<file path="config.mk">
export PLATFORM = asap7
export DESIGN_NAME = alu_div_flat
export DESIGN_NICKNAME = d
export VERILOG_FILES = /design/src/rtl/alu_div_if.sv /design/src/rtl/alu_div.sv /design/src/flat_wrapper.sv
export SDC_FILE = /design/constraint.sdc
export NUM_CORES = 1
export LEC_CHECK = 0
export BUFFER_PORTS_ARGS = -buffer_cell BUFx3_ASAP7_75t_R
export CORE_MARGIN = 1.2
export CORE_UTILIZATION = 40
export CORNER = WC
export CTS_CLUSTER_DIAMETER = 20
export DETAILED_ROUTE_END_ITERATION = 12
export REMOVE_ABC_BUFFERS = 1
export SYNTH_ARGS = -nofsm -noshare
export SYNTH_HDL_FRONTEND = slang
export SYNTH_SLANG_ARGS = --single-unit
</file>
<file path="constraint.sdc">
# times in ps, capacitances in fF
create_clock -name CLK -period 580 [get_ports CLK]
set_input_delay 0 -clock CLK [delete_from_list [all_inputs] [get_ports CLK]]
set_output_delay 0 -clock CLK [all_outputs]
set_load 2 [all_outputs]
</file>
<file path="src/rtl/alu_div_if.sv">
// Request/response channel between decode and the iterative divider.
// Decode drives the master side; the divider implements the slave side.
interface alu_div_if #(
    parameter int BIT_WIDTH = 32
);
    logic                 in_valid;
    logic                 in_ready;
    logic [1:0]           op;
    logic [BIT_WIDTH-1:0] in1;
    logic [BIT_WIDTH-1:0] in2;
    logic                 out_valid;
    logic                 out_ready;
    logic [BIT_WIDTH-1:0] out;
    logic                 div_zero;

    modport master (
        output in_valid, op, in1, in2, out_ready,
        input  in_ready, out_valid, out, div_zero
    );

    modport slave (
        input  in_valid, op, in1, in2, out_ready,
        output in_ready, out_valid, out, div_zero
    );
endinterface

</file>
<file path="src/rtl/alu_div.sv">
// Iterative radix-2 restoring divider for DIV/DIVU/REM/REMU, one quotient bit per cycle.
// Optional ALU_DIV_EARLY_OUT_EN: divide-by-zero and signed overflow bypass CALC/FIXUP.
module alu_div #(
    parameter int BIT_WIDTH = 32
) (
    input  logic      CLK,
    input  logic      nRST,
    input  logic      flush,
    alu_div_if.slave  bus
);
    localparam int             CW         = $clog2(BIT_WIDTH + 1);
    localparam logic [CW-1:0]  COUNT_INIT = CW'(BIT_WIDTH);

    typedef enum logic [1:0] {IDLE, CALC, FIXUP, DONE} state_t;

    state_t               state, state_nxt;
    logic [BIT_WIDTH-1:0] quo;
    logic [BIT_WIDTH-1:0] rem;
    logic [BIT_WIDTH-1:0] dvs;
    logic [BIT_WIDTH-1:0] result;
    logic [CW-1:0]        count;
    logic                 is_rem, neg_quo, neg_rem, dz;

    logic                 accept, signed_op, in1_neg, in2_neg;
    logic [BIT_WIDTH-1:0] abs1, abs2;
    logic [BIT_WIDTH:0]   rem_shift;
    logic [BIT_WIDTH-1:0] diff;
    logic                 ge;

    assign bus.in_ready  = (state == IDLE) && !flush;
    assign bus.out_valid = (state == DONE);
    assign bus.out       = result;
    assign bus.div_zero  = dz;

    assign accept    = bus.in_valid && bus.in_ready;
    assign signed_op = !bus.op[0];
    assign in1_neg   = signed_op && bus.in1[BIT_WIDTH-1];
    assign in2_neg   = signed_op && bus.in2[BIT_WIDTH-1];
    assign abs1      = in1_neg ? -bus.in1 : bus.in1;
    assign abs2      = in2_neg ? -bus.in2 : bus.in2;

    // The partial remainder stays below the divisor, so the shifted value fits in
    // BIT_WIDTH+1 bits and a successful subtract always lands back in BIT_WIDTH bits.
    assign rem_shift = {rem, quo[BIT_WIDTH-1]};
    assign ge        = rem_shift >= {1'b0, dvs};
    assign diff      = rem_shift[BIT_WIDTH-1:0] - dvs;

`ifdef ALU_DIV_EARLY_OUT_EN
    logic                 special;
    logic [BIT_WIDTH-1:0] special_res;

    assign special     = (bus.in2 == '0) ||
                         (signed_op && bus.in1 == {1'b1, {(BIT_WIDTH-1){1'b0}}} && bus.in2 == '1);
    assign special_res = (bus.in2 == '0) ? (bus.op[1] ? bus.in1 : '1)
                                         : (bus.op[1] ? '0 : bus.in1);
`endif

    // NOTE: sequential state uses non-blocking assignments so every register
    // samples the pre-edge values regardless of block ordering.
    always_ff @(posedge CLK) begin
        if (!nRST) state <= IDLE;
        else       state <= state_nxt;
    end

    // NOTE: next state gets a default before the case so no path leaves it
    // unassigned, which would otherwise infer a latch.
    always_comb begin
        state_nxt = state;
        if (flush) begin
            state_nxt = IDLE;
        end else begin
            case (state)
                IDLE: begin
                    if (accept) begin
`ifdef ALU_DIV_EARLY_OUT_EN
                        state_nxt = special ? DONE : CALC;
`else
                        state_nxt = CALC;
`endif
                    end
                end
                CALC:    if (count == CW'(1)) state_nxt = FIXUP;
                FIXUP:   state_nxt = DONE;
                DONE:    if (bus.out_ready) state_nxt = IDLE;
                default: state_nxt = IDLE;
            endcase
        end
    end

    always_ff @(posedge CLK) begin
        if (!nRST) begin
            quo     <= '0;
            rem     <= '0;
            dvs     <= '0;
            result  <= '0;
            count   <= '0;
            is_rem  <= 1'b0;
            neg_quo <= 1'b0;
            neg_rem <= 1'b0;
            dz      <= 1'b0;
        end else begin
            case (state)
                IDLE: begin
                    if (accept) begin
                        quo     <= abs1;
                        dvs     <= abs2;
                        rem     <= '0;
                        count   <= COUNT_INIT;
                        is_rem  <= bus.op[1];
                        // A zero divisor must yield all ones for DIV, so its quotient is never negated.
                        neg_quo <= (in1_neg ^ in2_neg) && (bus.in2 != '0);
                        neg_rem <= in1_neg;
                        dz      <= (bus.in2 == '0);
`ifdef ALU_DIV_EARLY_OUT_EN
                        result  <= special_res;
`endif
                    end
                end
                CALC: begin
                    rem   <= ge ? diff : rem_shift[BIT_WIDTH-1:0];
                    quo   <= {quo[BIT_WIDTH-2:0], ge};
                    count <= count - CW'(1);
                end
                FIXUP: begin
                    if (is_rem) result <= neg_rem ? -rem : rem;
                    else        result <= neg_quo ? -quo : quo;
                end
                default: ;
            endcase
        end
    end
endmodule
</file>
<file path="src/flat_wrapper.sv">
// flat-port wrapper written by rule: the top's interface ports become plain ports
module alu_div_flat 
#(
    parameter int BIT_WIDTH = 32
)
  (CLK, nRST, flush, bus_in_valid, bus_op, bus_in1, bus_in2, bus_out_ready, bus_in_ready, bus_out_valid, bus_out, bus_div_zero);
  alu_div_if #(.BIT_WIDTH(BIT_WIDTH)) bus_i ();
  input  logic CLK;
  input  logic nRST;
  input  logic flush;
  input wire logic [$bits(bus_i.in_valid)-1:0] bus_in_valid;
  input wire logic [$bits(bus_i.op)-1:0] bus_op;
  input wire logic [$bits(bus_i.in1)-1:0] bus_in1;
  input wire logic [$bits(bus_i.in2)-1:0] bus_in2;
  input wire logic [$bits(bus_i.out_ready)-1:0] bus_out_ready;
  output wire logic [$bits(bus_i.in_ready)-1:0] bus_in_ready;
  output wire logic [$bits(bus_i.out_valid)-1:0] bus_out_valid;
  output wire logic [$bits(bus_i.out)-1:0] bus_out;
  output wire logic [$bits(bus_i.div_zero)-1:0] bus_div_zero;
  assign bus_i.in_valid = bus_in_valid;
  assign bus_i.op = bus_op;
  assign bus_i.in1 = bus_in1;
  assign bus_i.in2 = bus_in2;
  assign bus_i.out_ready = bus_out_ready;
  assign bus_in_ready = bus_i.in_ready;
  assign bus_out_valid = bus_i.out_valid;
  assign bus_out = bus_i.out;
  assign bus_div_zero = bus_i.div_zero;
  alu_div #(.BIT_WIDTH(BIT_WIDTH)) u_core (.CLK(CLK), .nRST(nRST), .flush(flush), .bus(bus_i));
endmodule
</file>
==> flow_summary.json, run 1 <==
{
  "outcome": "finished with violations",
  "violations": "setup timing",
  "synth_fa_ha_area_frac": 0.0106,
  "holdPathStages": 4,
  "finalSetupViolCount": 33,
  "critPathKind": "flop to flop",
  "numPortBuffers": 105,
  "grt_pass1_wl_mm": 7.35,
  "maxSlewHeadroom": 0.262,
  "route.m3.wl_mm": 2.40,
  "startpoint_type": "flop",
  "grt_usage": 0.102,
  "vdd_drop_max_mv": 1.81,
  "drive_above_1_share": 0.577,
  "worstMarginPinSlew_ps": 236,
  "clk_latency_ps": 132,
  "synth-simple-area-share": 0.211,
  "cts_tree": "built",
  "grt_max_degree": 57,
  "netlist_instances": 1499,
  "diodes": 0,
  "cts.path.max_buffers": 2,
  "area.growth.synth_to_final_pct": 22.9,
  "synth_xor_xnor_area_share": 0.155,
  "fmax_mhz": 1660,
  "place_hpwl_mm": 3.61,
  "min_from": "bus_in_valid",
  "placed_area_um2": 196,
  "fin_crit_sh": 1.04,
  "drt-initial-drc-count": 263,
  "m2_length_mm": 1.92,
  "switching_power_uw": 213,
  "ys_types": 42,
  "rows": 78,
  "skew_ps": 9.38,
  "avgSynthCellArea_um2": 0.120,
  "period_needed_ps": 602,
  "rsz0062_at_grt": "yes",
  "syn_area_um2": 180,
  "hold_viol": 0,
  "hp-class": "input port to flop",
  "r2r_end": "u_core.rem[22]$_SDFFE_PN0P_",
  "seq_area_frac_synth": 0.226,
  "ys_seq_elements": 140,
  "clk_pin_slew_ps": 24,
  "p_per_area_nw_per_um2": 3380,
  "worst-path-buf-inv": 1,
  "drc": 0,
  "worstPathMaxFanout": 8,
  "cts_made_buffers": 17,
  "ant_nets": 0,
  "dieArea_um2": 559,
  "reg2regPathDepth": 10,
  "slowest_stage": "DFFHQNx1",
  "r2r_slack_ps": -22,
  "setup_slack_ps": -21.7,
  "r2r_start": "u_core.rem[7]$_SDFFE_PN0P_",
  "clkSinkCount": 140,
  "vias_per_cell": 7.53,
  "wirelength_mm": 4.82,
  "crit_family": "simple AND/OR/NAND/NOR gates",
  "coreArea_um2": 446,
  "crit_required_ps": 701,
  "endpoint_kind": "flop",
  "path_common_cell": "AND3x1",
  "dpl_worst_slack_ps": -16.2,
  "die_x_um": 23.6,
  "avgRoutedWirePerCell_um": 2.37,
  "drt_first_pass_iters": 4,
  "pin_count": 106,
  "htreeDepth": 4,
  "initial_utilization": 0.405,
  "die_height_um": 23.6,
  "clock-root-buffer": "BUFx4",
  "synth_compound_area_frac": 0.298,
  "combPwrFrac": 0.315,
  "grt_overflow": 0,
  "swShare": 0.284,
  "finalMaxSlewViolations": 0,
  "fin_area_um2": 222,
  "nNetsFinal": 1933,
  "critPathMaxStageDelay_ps": 107,
  "power.leakage_uw": 3.28,
  "path_cells": "XNOR2x2 > AND2x2 > AND3x1 > AND3x1 > AND3x2 > NOR3x1 > AO21x2 > BUFx6f > OR4x1 > AO32x1",
  "power_frac_seq": 0.332,
  "clockPowerShare": 0.353,
  "grt_pass1_vias": 14320,
  "hold_end": "u_core.dvs[28]$_SDFFE_PN0P_",
  "power.internal_uw": 533,
  "synth_comb_area_leader": "compound AO/OA/AOI/OAI gates",
  "cap_viol_max_count": 0,
  "vias": 15287,
  "crit_arrival_ps": 723,
  "yosys_warnings": 1,
  "n_fill_cell": 2361,
  "synth_ff_type": "DFFHQNx1",
  "place.gp.congestion": 0.587,
  "wl_m4_um": 387,
  "async_flop_share": 0
}
[per-stage QoR]
step / utilization / hold slack (ps) / total power (uW) / TNS, ps / instances
after floorplan: - / 4.97 / 407 / -10998 / 1317
final: 0.497 / 6.03 / 750 / -295 / 2030
after detailed placement: 0.439 / 38.1 / 459 / -119 / 1766
after global placement: 0.439 / 36.2 / 458 / -36.2 / 1766
after global routing: 0.497 / 0.685 / 769 / -823 / 2030
after CTS: 0.488 / 0.524 / 741 / -122 / 2002
[state kept, by name, indices dropped and copies added, names as in the netlist]
signal               count
u_core.neg_quo           1
u_core.is_rem            1
u_core.count             6
u_core.neg_rem           1
u_core.bus.div_zero      1
u_core.dvs              32
u_core.state             2
u_core.rem              32
u_core.bus.out          32
u_core.quo              32
[area by class of cell]
class,instances,area (um^2),area share
Tap cell,156,4.55,0.0205
Timing Repair Buffer,525,42.1,0.190
Multi-Input combinational cell,1073,123,0.556
Clock buffer,25,5.54,0.0250
Clock inverter,7,0.700,0.00316
Inverter,104,4.59,0.0207
Sequential cell,140,40.9,0.184
[layout by cell type, fill, tap and decap left out, types with 4 or more instances in the layout]
cell type and count:
AND2x2 71, OAI22x1 16, OA211x2 89, NAND3x1 4
BUFx6f 22, BUFx10 16, AND4x1 25, OA31x2 4
NAND2x1 69, AOI211x1 24, AND3x2 5, AOI21x1 10
NOR2x1 26, AO221x1 9, AO32x1 37, XNOR2x2 125
AO22x1 8, INVx1 101, INVx5 5, OR5x1 6
OR3x1 76, AO31x2 6, BUFx24 4, AND3x1 63
OR4x1 11, DFFHQNx1 137, OAI21x1 31, NOR3x1 4
OR2x2 31, AO21x1 129, BUFx3 132, MAJx2 13
XOR2x2 49, AND5x1 5, OA21x2 96, BUFx2 368
OA222x2 4
[what timing repair did]
action                     CTS  global route
pin swaps                   30            41
resized for setup           23            33
cloned                       4             1
hold endpoints to repair    87             5
setup buffers               19            22
hold buffers               181             5
setup endpoints to repair   30            39
[how the worst max path moves through the flow]
stage,start,end,slack [ps],cells past startpoint
global route,u_core.dvs[0]$_SDFFE_PN0P_,u_core.rem[20]$_SDFFE_PN0P_,-44,12
global placement,u_core.rem[4]$_SDFFE_PN0P_,u_core.rem[13]$_SDFFE_PN0P_,-9,10
detailed placement,u_core.rem[4]$_SDFFE_PN0P_,u_core.rem[13]$_SDFFE_PN0P_,-16,10
floorplan,u_core.state[0]$_SDFFE_PP0P_,u_core.rem[30]$_SDFFE_PN0P_,-242,6
CTS,u_core.dvs[0]$_SDFFE_PN0P_,u_core.rem[20]$_SDFFE_PN0P_,-18,12
finish,u_core.rem[7]$_SDFFE_PN0P_,u_core.rem[22]$_SDFFE_PN0P_,-22,10
[power groups by stage]
| stage | clock [uW] | combinational (uW) | sequential, uW |
|---|---|---|---|
| 5_1_grt | 274 | 246 | 249 |
| 3_5_place_dp | 0 | 202 | 256 |
| 2_1_floorplan | 0 | 146 | 261 |
| 3_3_place_gp | 0 | 202 | 256 |
| 6_report | 265 | 236 | 249 |
| 4_1_cts | 265 | 227 | 249 |
[cell families (layout without fill, tap and decap cells)]
| family | Yosys count | after routing |
|---|---|---|
| simple gates | 414 | 414 |
| compound gates | 471 | 471 |
| flops | 140 | 140 |
| buf+inv | 286 | 661 |
| xor+xnor | 174 | 174 |
| fa+ha+maj | 14 | 14 |
[routing by layer]
metal  vias to the layer above  GRT usage  share of wire
M2                        8462      0.238           0.40
M7                           -          0              0
M4                          94     0.0232          0.080
M5                           0     0.0194          0.022
M1                        5966          -              -
M3                         765      0.213           0.50
M6                           0          0              0
[worst min-delay path: stages]
cell     delay [ps]
BUFx2            20
BUFx3            42
AO21x1           34
OA211x2          32
[cell usage after synthesis (2+ instances only)]
cell type    n  area (um^2)
AO21x1     130         11.4
XOR2x2      49         7.86
BUFx3        2        0.175
AOI211x1    24         4.20
AO31x2       6         1.40
OR4x1       11         1.12
NAND2x1     72         6.30
AOI21x1     10         1.17
AND5x1       8        0.933
OAI21x1     31         3.62
NOR2x1      27         2.36
XNOR2x2    125         20.0
AND4x1      25         2.55
OA222x2      4        0.700
OA31x2       4        0.875
NOR3x1       4        0.642
AO221x1     10         1.46
AO211x2      2        0.467
OAI22x1     16         2.33
OA211x2     89         10.4
AND3x1      70         6.12
AO32x1      38         4.43
DFFHQNx1   140         40.8
OR5x1        6        0.700
AND2x2      73         6.39
BUFx2      179         13.0
OA21x2      96         9.80
INVx1      104         4.55
OR2x2       31         2.71
AO22x1       8         1.05
MAJx2       13         1.71
NAND3x1      7         1.12
OR3x1       76         6.65
Power figures use the tool's default switching activity.
==> run 2, diff against run 1 <==
--- a/config.mk
+++ b/config.mk
@@ -12,6 +12,7 @@
 export CTS_CLUSTER_DIAMETER = 20
 export DETAILED_ROUTE_END_ITERATION = 12
 export REMOVE_ABC_BUFFERS = 1
+export SETUP_SLACK_MARGIN = 30.0
 export SYNTH_ARGS = -nofsm -noshare
 export SYNTH_HDL_FRONTEND = slang
 export SYNTH_SLANG_ARGS = --single-unit
==> flow_summary.json, run 2 (synthesis results as in run 1) <==
{
  "outcome": "finished with violations",
  "violations": "setup timing",
  "final_cell_mix": "BUFx2 (370), DFFHQNx1 (137), BUFx3 (136), AO21x1 (128), XNOR2x2 (125)",
  "holdPathStages": 4,
  "crit_arrival_ps": 723,
  "dpl_worst_slack_ps": -16.2,
  "instances_no_fill": 2040,
  "clkSinkCount": 140,
  "pin_count": 106,
  "cts_tree": "built",
  "drive_above_1_share": 0.583,
  "placed_area_um2": 196,
  "ff_latch_area_um2": 40.9,
  "startpoint_type": "flop",
  "endpoint_kind": "flop",
  "ant_nets": 0,
  "finalMaxSlewViolations": 0,
  "crit_required_ps": 700,
  "vias_per_cell": 7.62,
  "rsz0062_at_grt": "yes",
  "grt_pass1_vias": 14422,
  "finalSetupViolCount": 32,
  "vias": 15546,
  "grt_pass1_wl_mm": 7.42,
  "critPathKind": "flop to flop",
  "clk_latency_ps": 131,
  "cts_made_buffers": 17,
  "setup_slack_ps": -23.3,
  "wirelength_mm": 4.86,
  "place_inst": 1766,
  "avgRoutedWirePerCell_um": 2.38,
  "coreArea_um2": 446,
  "drc": 0,
  "skew_ps": 9.44,
  "maxSlewHeadroom": 0.251,
  "worstMarginPinSlew_ps": 240,
  "area.growth.synth_to_final_pct": 24.2,
  "reg2regPathDepth": 11,
  "power.leakage_uw": 3.33,
  "initial_utilization": 0.405,
  "diodes": 0,
  "grt_max_degree": 57,
  "period_needed_ps": 603,
  "route.m3.wl_mm": 2.44,
  "highest_layer": "M6",
  "clk_pin_slew_ps": 24,
  "cts.path.max_buffers": 2,
  "n_fill_cell": 2360,
  "grt_usage": 0.103,
  "m2_length_mm": 1.92,
  "fin_crit_sh": 1.04,
  "numPortBuffers": 105,
  "hold_viol": 0,
  "die_x_um": 23.6,
  "htreeDepth": 4,
  "multiInputGateArea_um2": 125,
  "grt_overflow": 0,
  "drt_first_pass_iters": 4,
  "place_hpwl_mm": 3.61,
  "hold_slack_ps": 6.21,
  "cap_viol_max_count": 0,
  "die_height_um": 23.6,
  "nNetsFinal": 1943,
  "drt-initial-drc-count": 315,
  "worstPathMaxFanout": 8,
  "vdd_drop_max_mv": 1.83,
  "clock-root-buffer": "BUFx4",
  "dieArea_um2": 559,
  "final_common_cell": "BUFx2",
  "place.gp.congestion": 0.587,
  "rows": 78,
  "wl_m4_um": 388,
  "fin_area_um2": 224,
  "p_per_area_nw_per_um2": 3350,
  "hp-class": "input port to flop",
  "fmax_mhz": 1660
}
## run 2: worst paths after layout
path | start | end | slack, ps
max | u_core.rem[17]$_SDFFE_PN0P_ | u_core.rem[22]$_SDFFE_PN0P_ | -23
max reg2reg | u_core.rem[17]$_SDFFE_PN0P_ | u_core.rem[22]$_SDFFE_PN0P_ | -23
min reg2reg | u_core.bus.out[3]$_SDFFE_PN0P_ | u_core.bus.out[3]$_SDFFE_PN0P_ | 86
min | bus_in_valid | u_core.dvs[28]$_SDFFE_PN0P_ | 6
## run 2: repair_timing
item,in CTS,in global routing
gates cloned,5,0
hold buffers,181,5
endpoints found under the hold margin,87,5
gates resized for setup,53,33
setup buffers,41,11
setup endpoints to repair,46,51
pin swaps,59,38
## run 2: final cells by class
cell class / count / share of cell area
inverter: 104 / 0.0206
timing repair buffer: 535 / 0.193
sequential: 140 / 0.182
multi-input combinational: 1073 / 0.556
clock inverter: 7 / 0.00312
clock buffer: 25 / 0.0247
tap: 156 / 0.0203
## run 2: report_power, final
part	internal, uW	switching, uW	total (uW)	leakage [uW]
registers	238	10.6	249	0.367
logic	133	102	238	2.84
clock network	164	100	264	0.128
total	535	213	751	3.33
## run 2: stage by stage
step | total power (uW) | TNS (ps) | utilization
final | 751 | -365 | 0.502
after global routing | 771 | -835 | 0.502
after CTS | 746 | -74.4 | 0.495
after detailed placement | 459 | -119 | 0.439
after global placement | 458 | -36.2 | 0.439
after floorplan | 407 | -10998 | -
## run 2: layer usage
layer  track usage  up-vias
M1               -     5986
M2           0.241     8667
M3           0.216      788
M4          0.0215      103
M5          0.0194        2
M6               0        0
M7               0        -
## run 2: worst max-delay path, cell delays in order (launching register included)
cell	delay, ps
DFFHQNx1	92
XNOR2x2	54
BUFx2	32
AND4x1	57
AND2x2	42
AND2x4	32
NAND3x1	19
AO21x1	43
AO21x2	70
BUFx6f	46
OR4x1	55
AO32x1	50
==> run 3, diff against run 2 <==
--- a/config.mk
+++ b/config.mk
@@ -7,12 +7,13 @@
 export LEC_CHECK = 0
 export BUFFER_PORTS_ARGS = -buffer_cell BUFx3_ASAP7_75t_R
 export CORE_MARGIN = 1.2
-export CORE_UTILIZATION = 40
+export CORE_UTILIZATION = 45
 export CORNER = WC
 export CTS_CLUSTER_DIAMETER = 20
 export DETAILED_ROUTE_END_ITERATION = 12
+export PLACE_DENSITY = 0.67
 export REMOVE_ABC_BUFFERS = 1
-export SETUP_SLACK_MARGIN = 30.0
+export SETUP_SLACK_MARGIN = 15.0
 export SYNTH_ARGS = -nofsm -noshare
 export SYNTH_HDL_FRONTEND = slang
 export SYNTH_SLANG_ARGS = --single-unit
==> flow_summary.json, run 3 (synthesis results as in run 1) <==
{
  "hold_slack_ps": 5.95,
  "dieArea_um2": 503,
  "violations": "setup timing",
  "clk_latency_ps": 130,
  "grt_pass1_wl_mm": 7.22,
  "vias": 15618,
  "diodes": 0,
  "wirelength_mm": 4.72,
  "worstPathMaxFanout": 4,
  "nNetsFinal": 1931,
  "path_cells": "INVx1 > NAND2x1 > FAx1 > INVx1 > MAJx2 > AO221x1 > AND4x1 > OR3x1 > AO221x1 > XNOR2x2 > OR3x1 > AO32x1",
  "numPortBuffers": 105,
  "outcome": "finished with violations",
  "critPathMaxStageDelay_ps": 81,
  "total_power_uw": 714,
  "clk_pin_slew_ps": 24,
  "setup_slack_ps": -23.7,
  "slowest_stage": "DFFHQNx1",
  "crit_arrival_ps": 721,
  "final.setup.tns_ps": -152,
  "instances_no_fill": 2017,
  "fin_crit_sh": 1.04,
  "area.growth.synth_to_final_pct": 21.8,
  "cap_viol_max_count": 0,
  "skew_ps": 9.54,
  "drt-initial-drc-count": 348,
  "cts_tree": "built",
  "hold_viol": 0,
  "finalSetupViolCount": 14,
  "rsz0062_at_grt": "yes",
  "drt_first_pass_iters": 4,
  "initial_utilization": 0.458,
  "route.m3.wl_mm": 2.38,
  "use_m4": 0.0243,
  "startpoint_type": "flop",
  "p_per_area_nw_per_um2": 3250,
  "grt_usage": 0.110,
  "worstMarginPinSlew_ps": 230,
  "endpoint_kind": "flop",
  "m2_usage": 0.258,
  "grt_util_m3": 0.233,
  "vdd_drop_max_mv": 2.07,
  "crit_required_ps": 697,
  "coreArea_um2": 394,
  "htreeDepth": 4,
  "busiest_layer": "M2",
  "m2_length_mm": 1.82,
  "grt_pass1_vias": 14089,
  "power.leakage_uw": 3.24,
  "period_needed_ps": 604,
  "die_x_um": 22.4,
  "pin_count": 106,
  "avgRoutedWirePerCell_um": 2.34,
  "rows": 73,
  "final_cell_mix": "BUFx2 (377), DFFHQNx1 (137), AO21x1 (129), BUFx3 (129), XNOR2x2 (125)",
  "place_hpwl_mm": 3.48,
  "wl_m4_um": 434,
  "drc": 0,
  "cts_made_buffers": 17,
  "maxSlewHeadroom": 0.280,
  "place_inst": 1744,
  "place.gp.congestion": 0.587,
  "cts.path.max_buffers": 2,
  "fmax_mhz": 1660,
  "fin_area_um2": 220,
  "drive_above_1_share": 0.572,
  "critPathKind": "flop to flop",
  "finalMaxSlewViolations": 0,
  "die_height_um": 22.4,
  "r2r_slack_ps": -24,
  "placed_area_um2": 194,
  "final_common_cell": "BUFx2",
  "grt_overflow": 0,
  "ant_nets": 0,
  "clock-root-buffer": "BUFx4",
  "grt_max_degree": 58,
  "clkSinkCount": 140,
  "vias_per_cell": 7.74,
  "hp-class": "input port to flop"
}
[run 3: cell count changes in the layout (fill, tap and decap cells not counted), sizes merged]
cell	before	now
INV	111	112
BUF	560	545
OA21	96	97
[run 3: power breakdown]
group | total (uW) | internal (uW) | switching (uW)
Sequential | 247 | 238 | 9.21
Combinational | 235 | 130 | 102
Clock | 233 | 137 | 95.8
Total | 714 | 505 | 207
[run 3: worst max-delay path, delay by kind of cell, from the launching register on]
kind	cells	cell delay, ps
AO/OA/AOI/OAI	3	166
XOR/XNOR	1	48
adder cells (fa/ha/maj)	2	88
buffers and inverters	2	52
flip-flops	1	81
AND/OR/NAND/NOR	4	154
[run 3: path summary, 6_finish.rpt]
path | from | endpoint | cells past startpoint
worst max-delay path | u_core.dvs[0]$_SDFFE_PN0P_ | u_core.rem[20]$_SDFFE_PN0P_ | 12
worst min-delay path | bus_in_valid | u_core.dvs[28]$_SDFFE_PN0P_ | 4
worst max register to register | u_core.dvs[0]$_SDFFE_PN0P_ | u_core.rem[20]$_SDFFE_PN0P_ | 12
worst min register to register | u_core.bus.out[0]$_SDFFE_PN0P_ | u_core.bus.out[0]$_SDFFE_PN0P_ | 1
[run 3: area by class of cell]
| cell class | count | area (um^2) |
|---|---|---|
| clock buffer | 23 | 4.67 |
| multi-input combinational | 1074 | 123 |
| timing repair buffer | 522 | 41.8 |
| clock inverter | 8 | 0.642 |
| sequential | 140 | 40.9 |
| fill | 2035 | 174 |
| inverter | 104 | 4.59 |
| tap | 146 | 4.26 |
[run 3: stage by stage]
| step | setup slack [ps] | util |
|---|---|---|
| after floorplan | -242 | - |
| after global placement | -6.52 | 0.493 |
| after detailed placement | -10.6 | 0.493 |
| after CTS | -22.0 | 0.551 |
| after global routing | -38.8 | 0.558 |
| final | -23.7 | 0.558 |
[run 3: repair_timing]
item,4_1_cts,5_1_grt
hold buffers,183,2
pin swaps,50,33
hold endpoints to repair,76,2
setup buffers,35,18
gates cloned,5,0
resized for setup,26,30
setup endpoints to repair,37,42
[run 3: layer usage]
layer | vias up | part of all wire
M6 | 0 | 0
M5 | 0 | 0.017
M4 | 88 | 0.092
M7 | - | 0
M2 | 8654 | 0.39
M1 | 5963 | -
M3 | 913 | 0.51
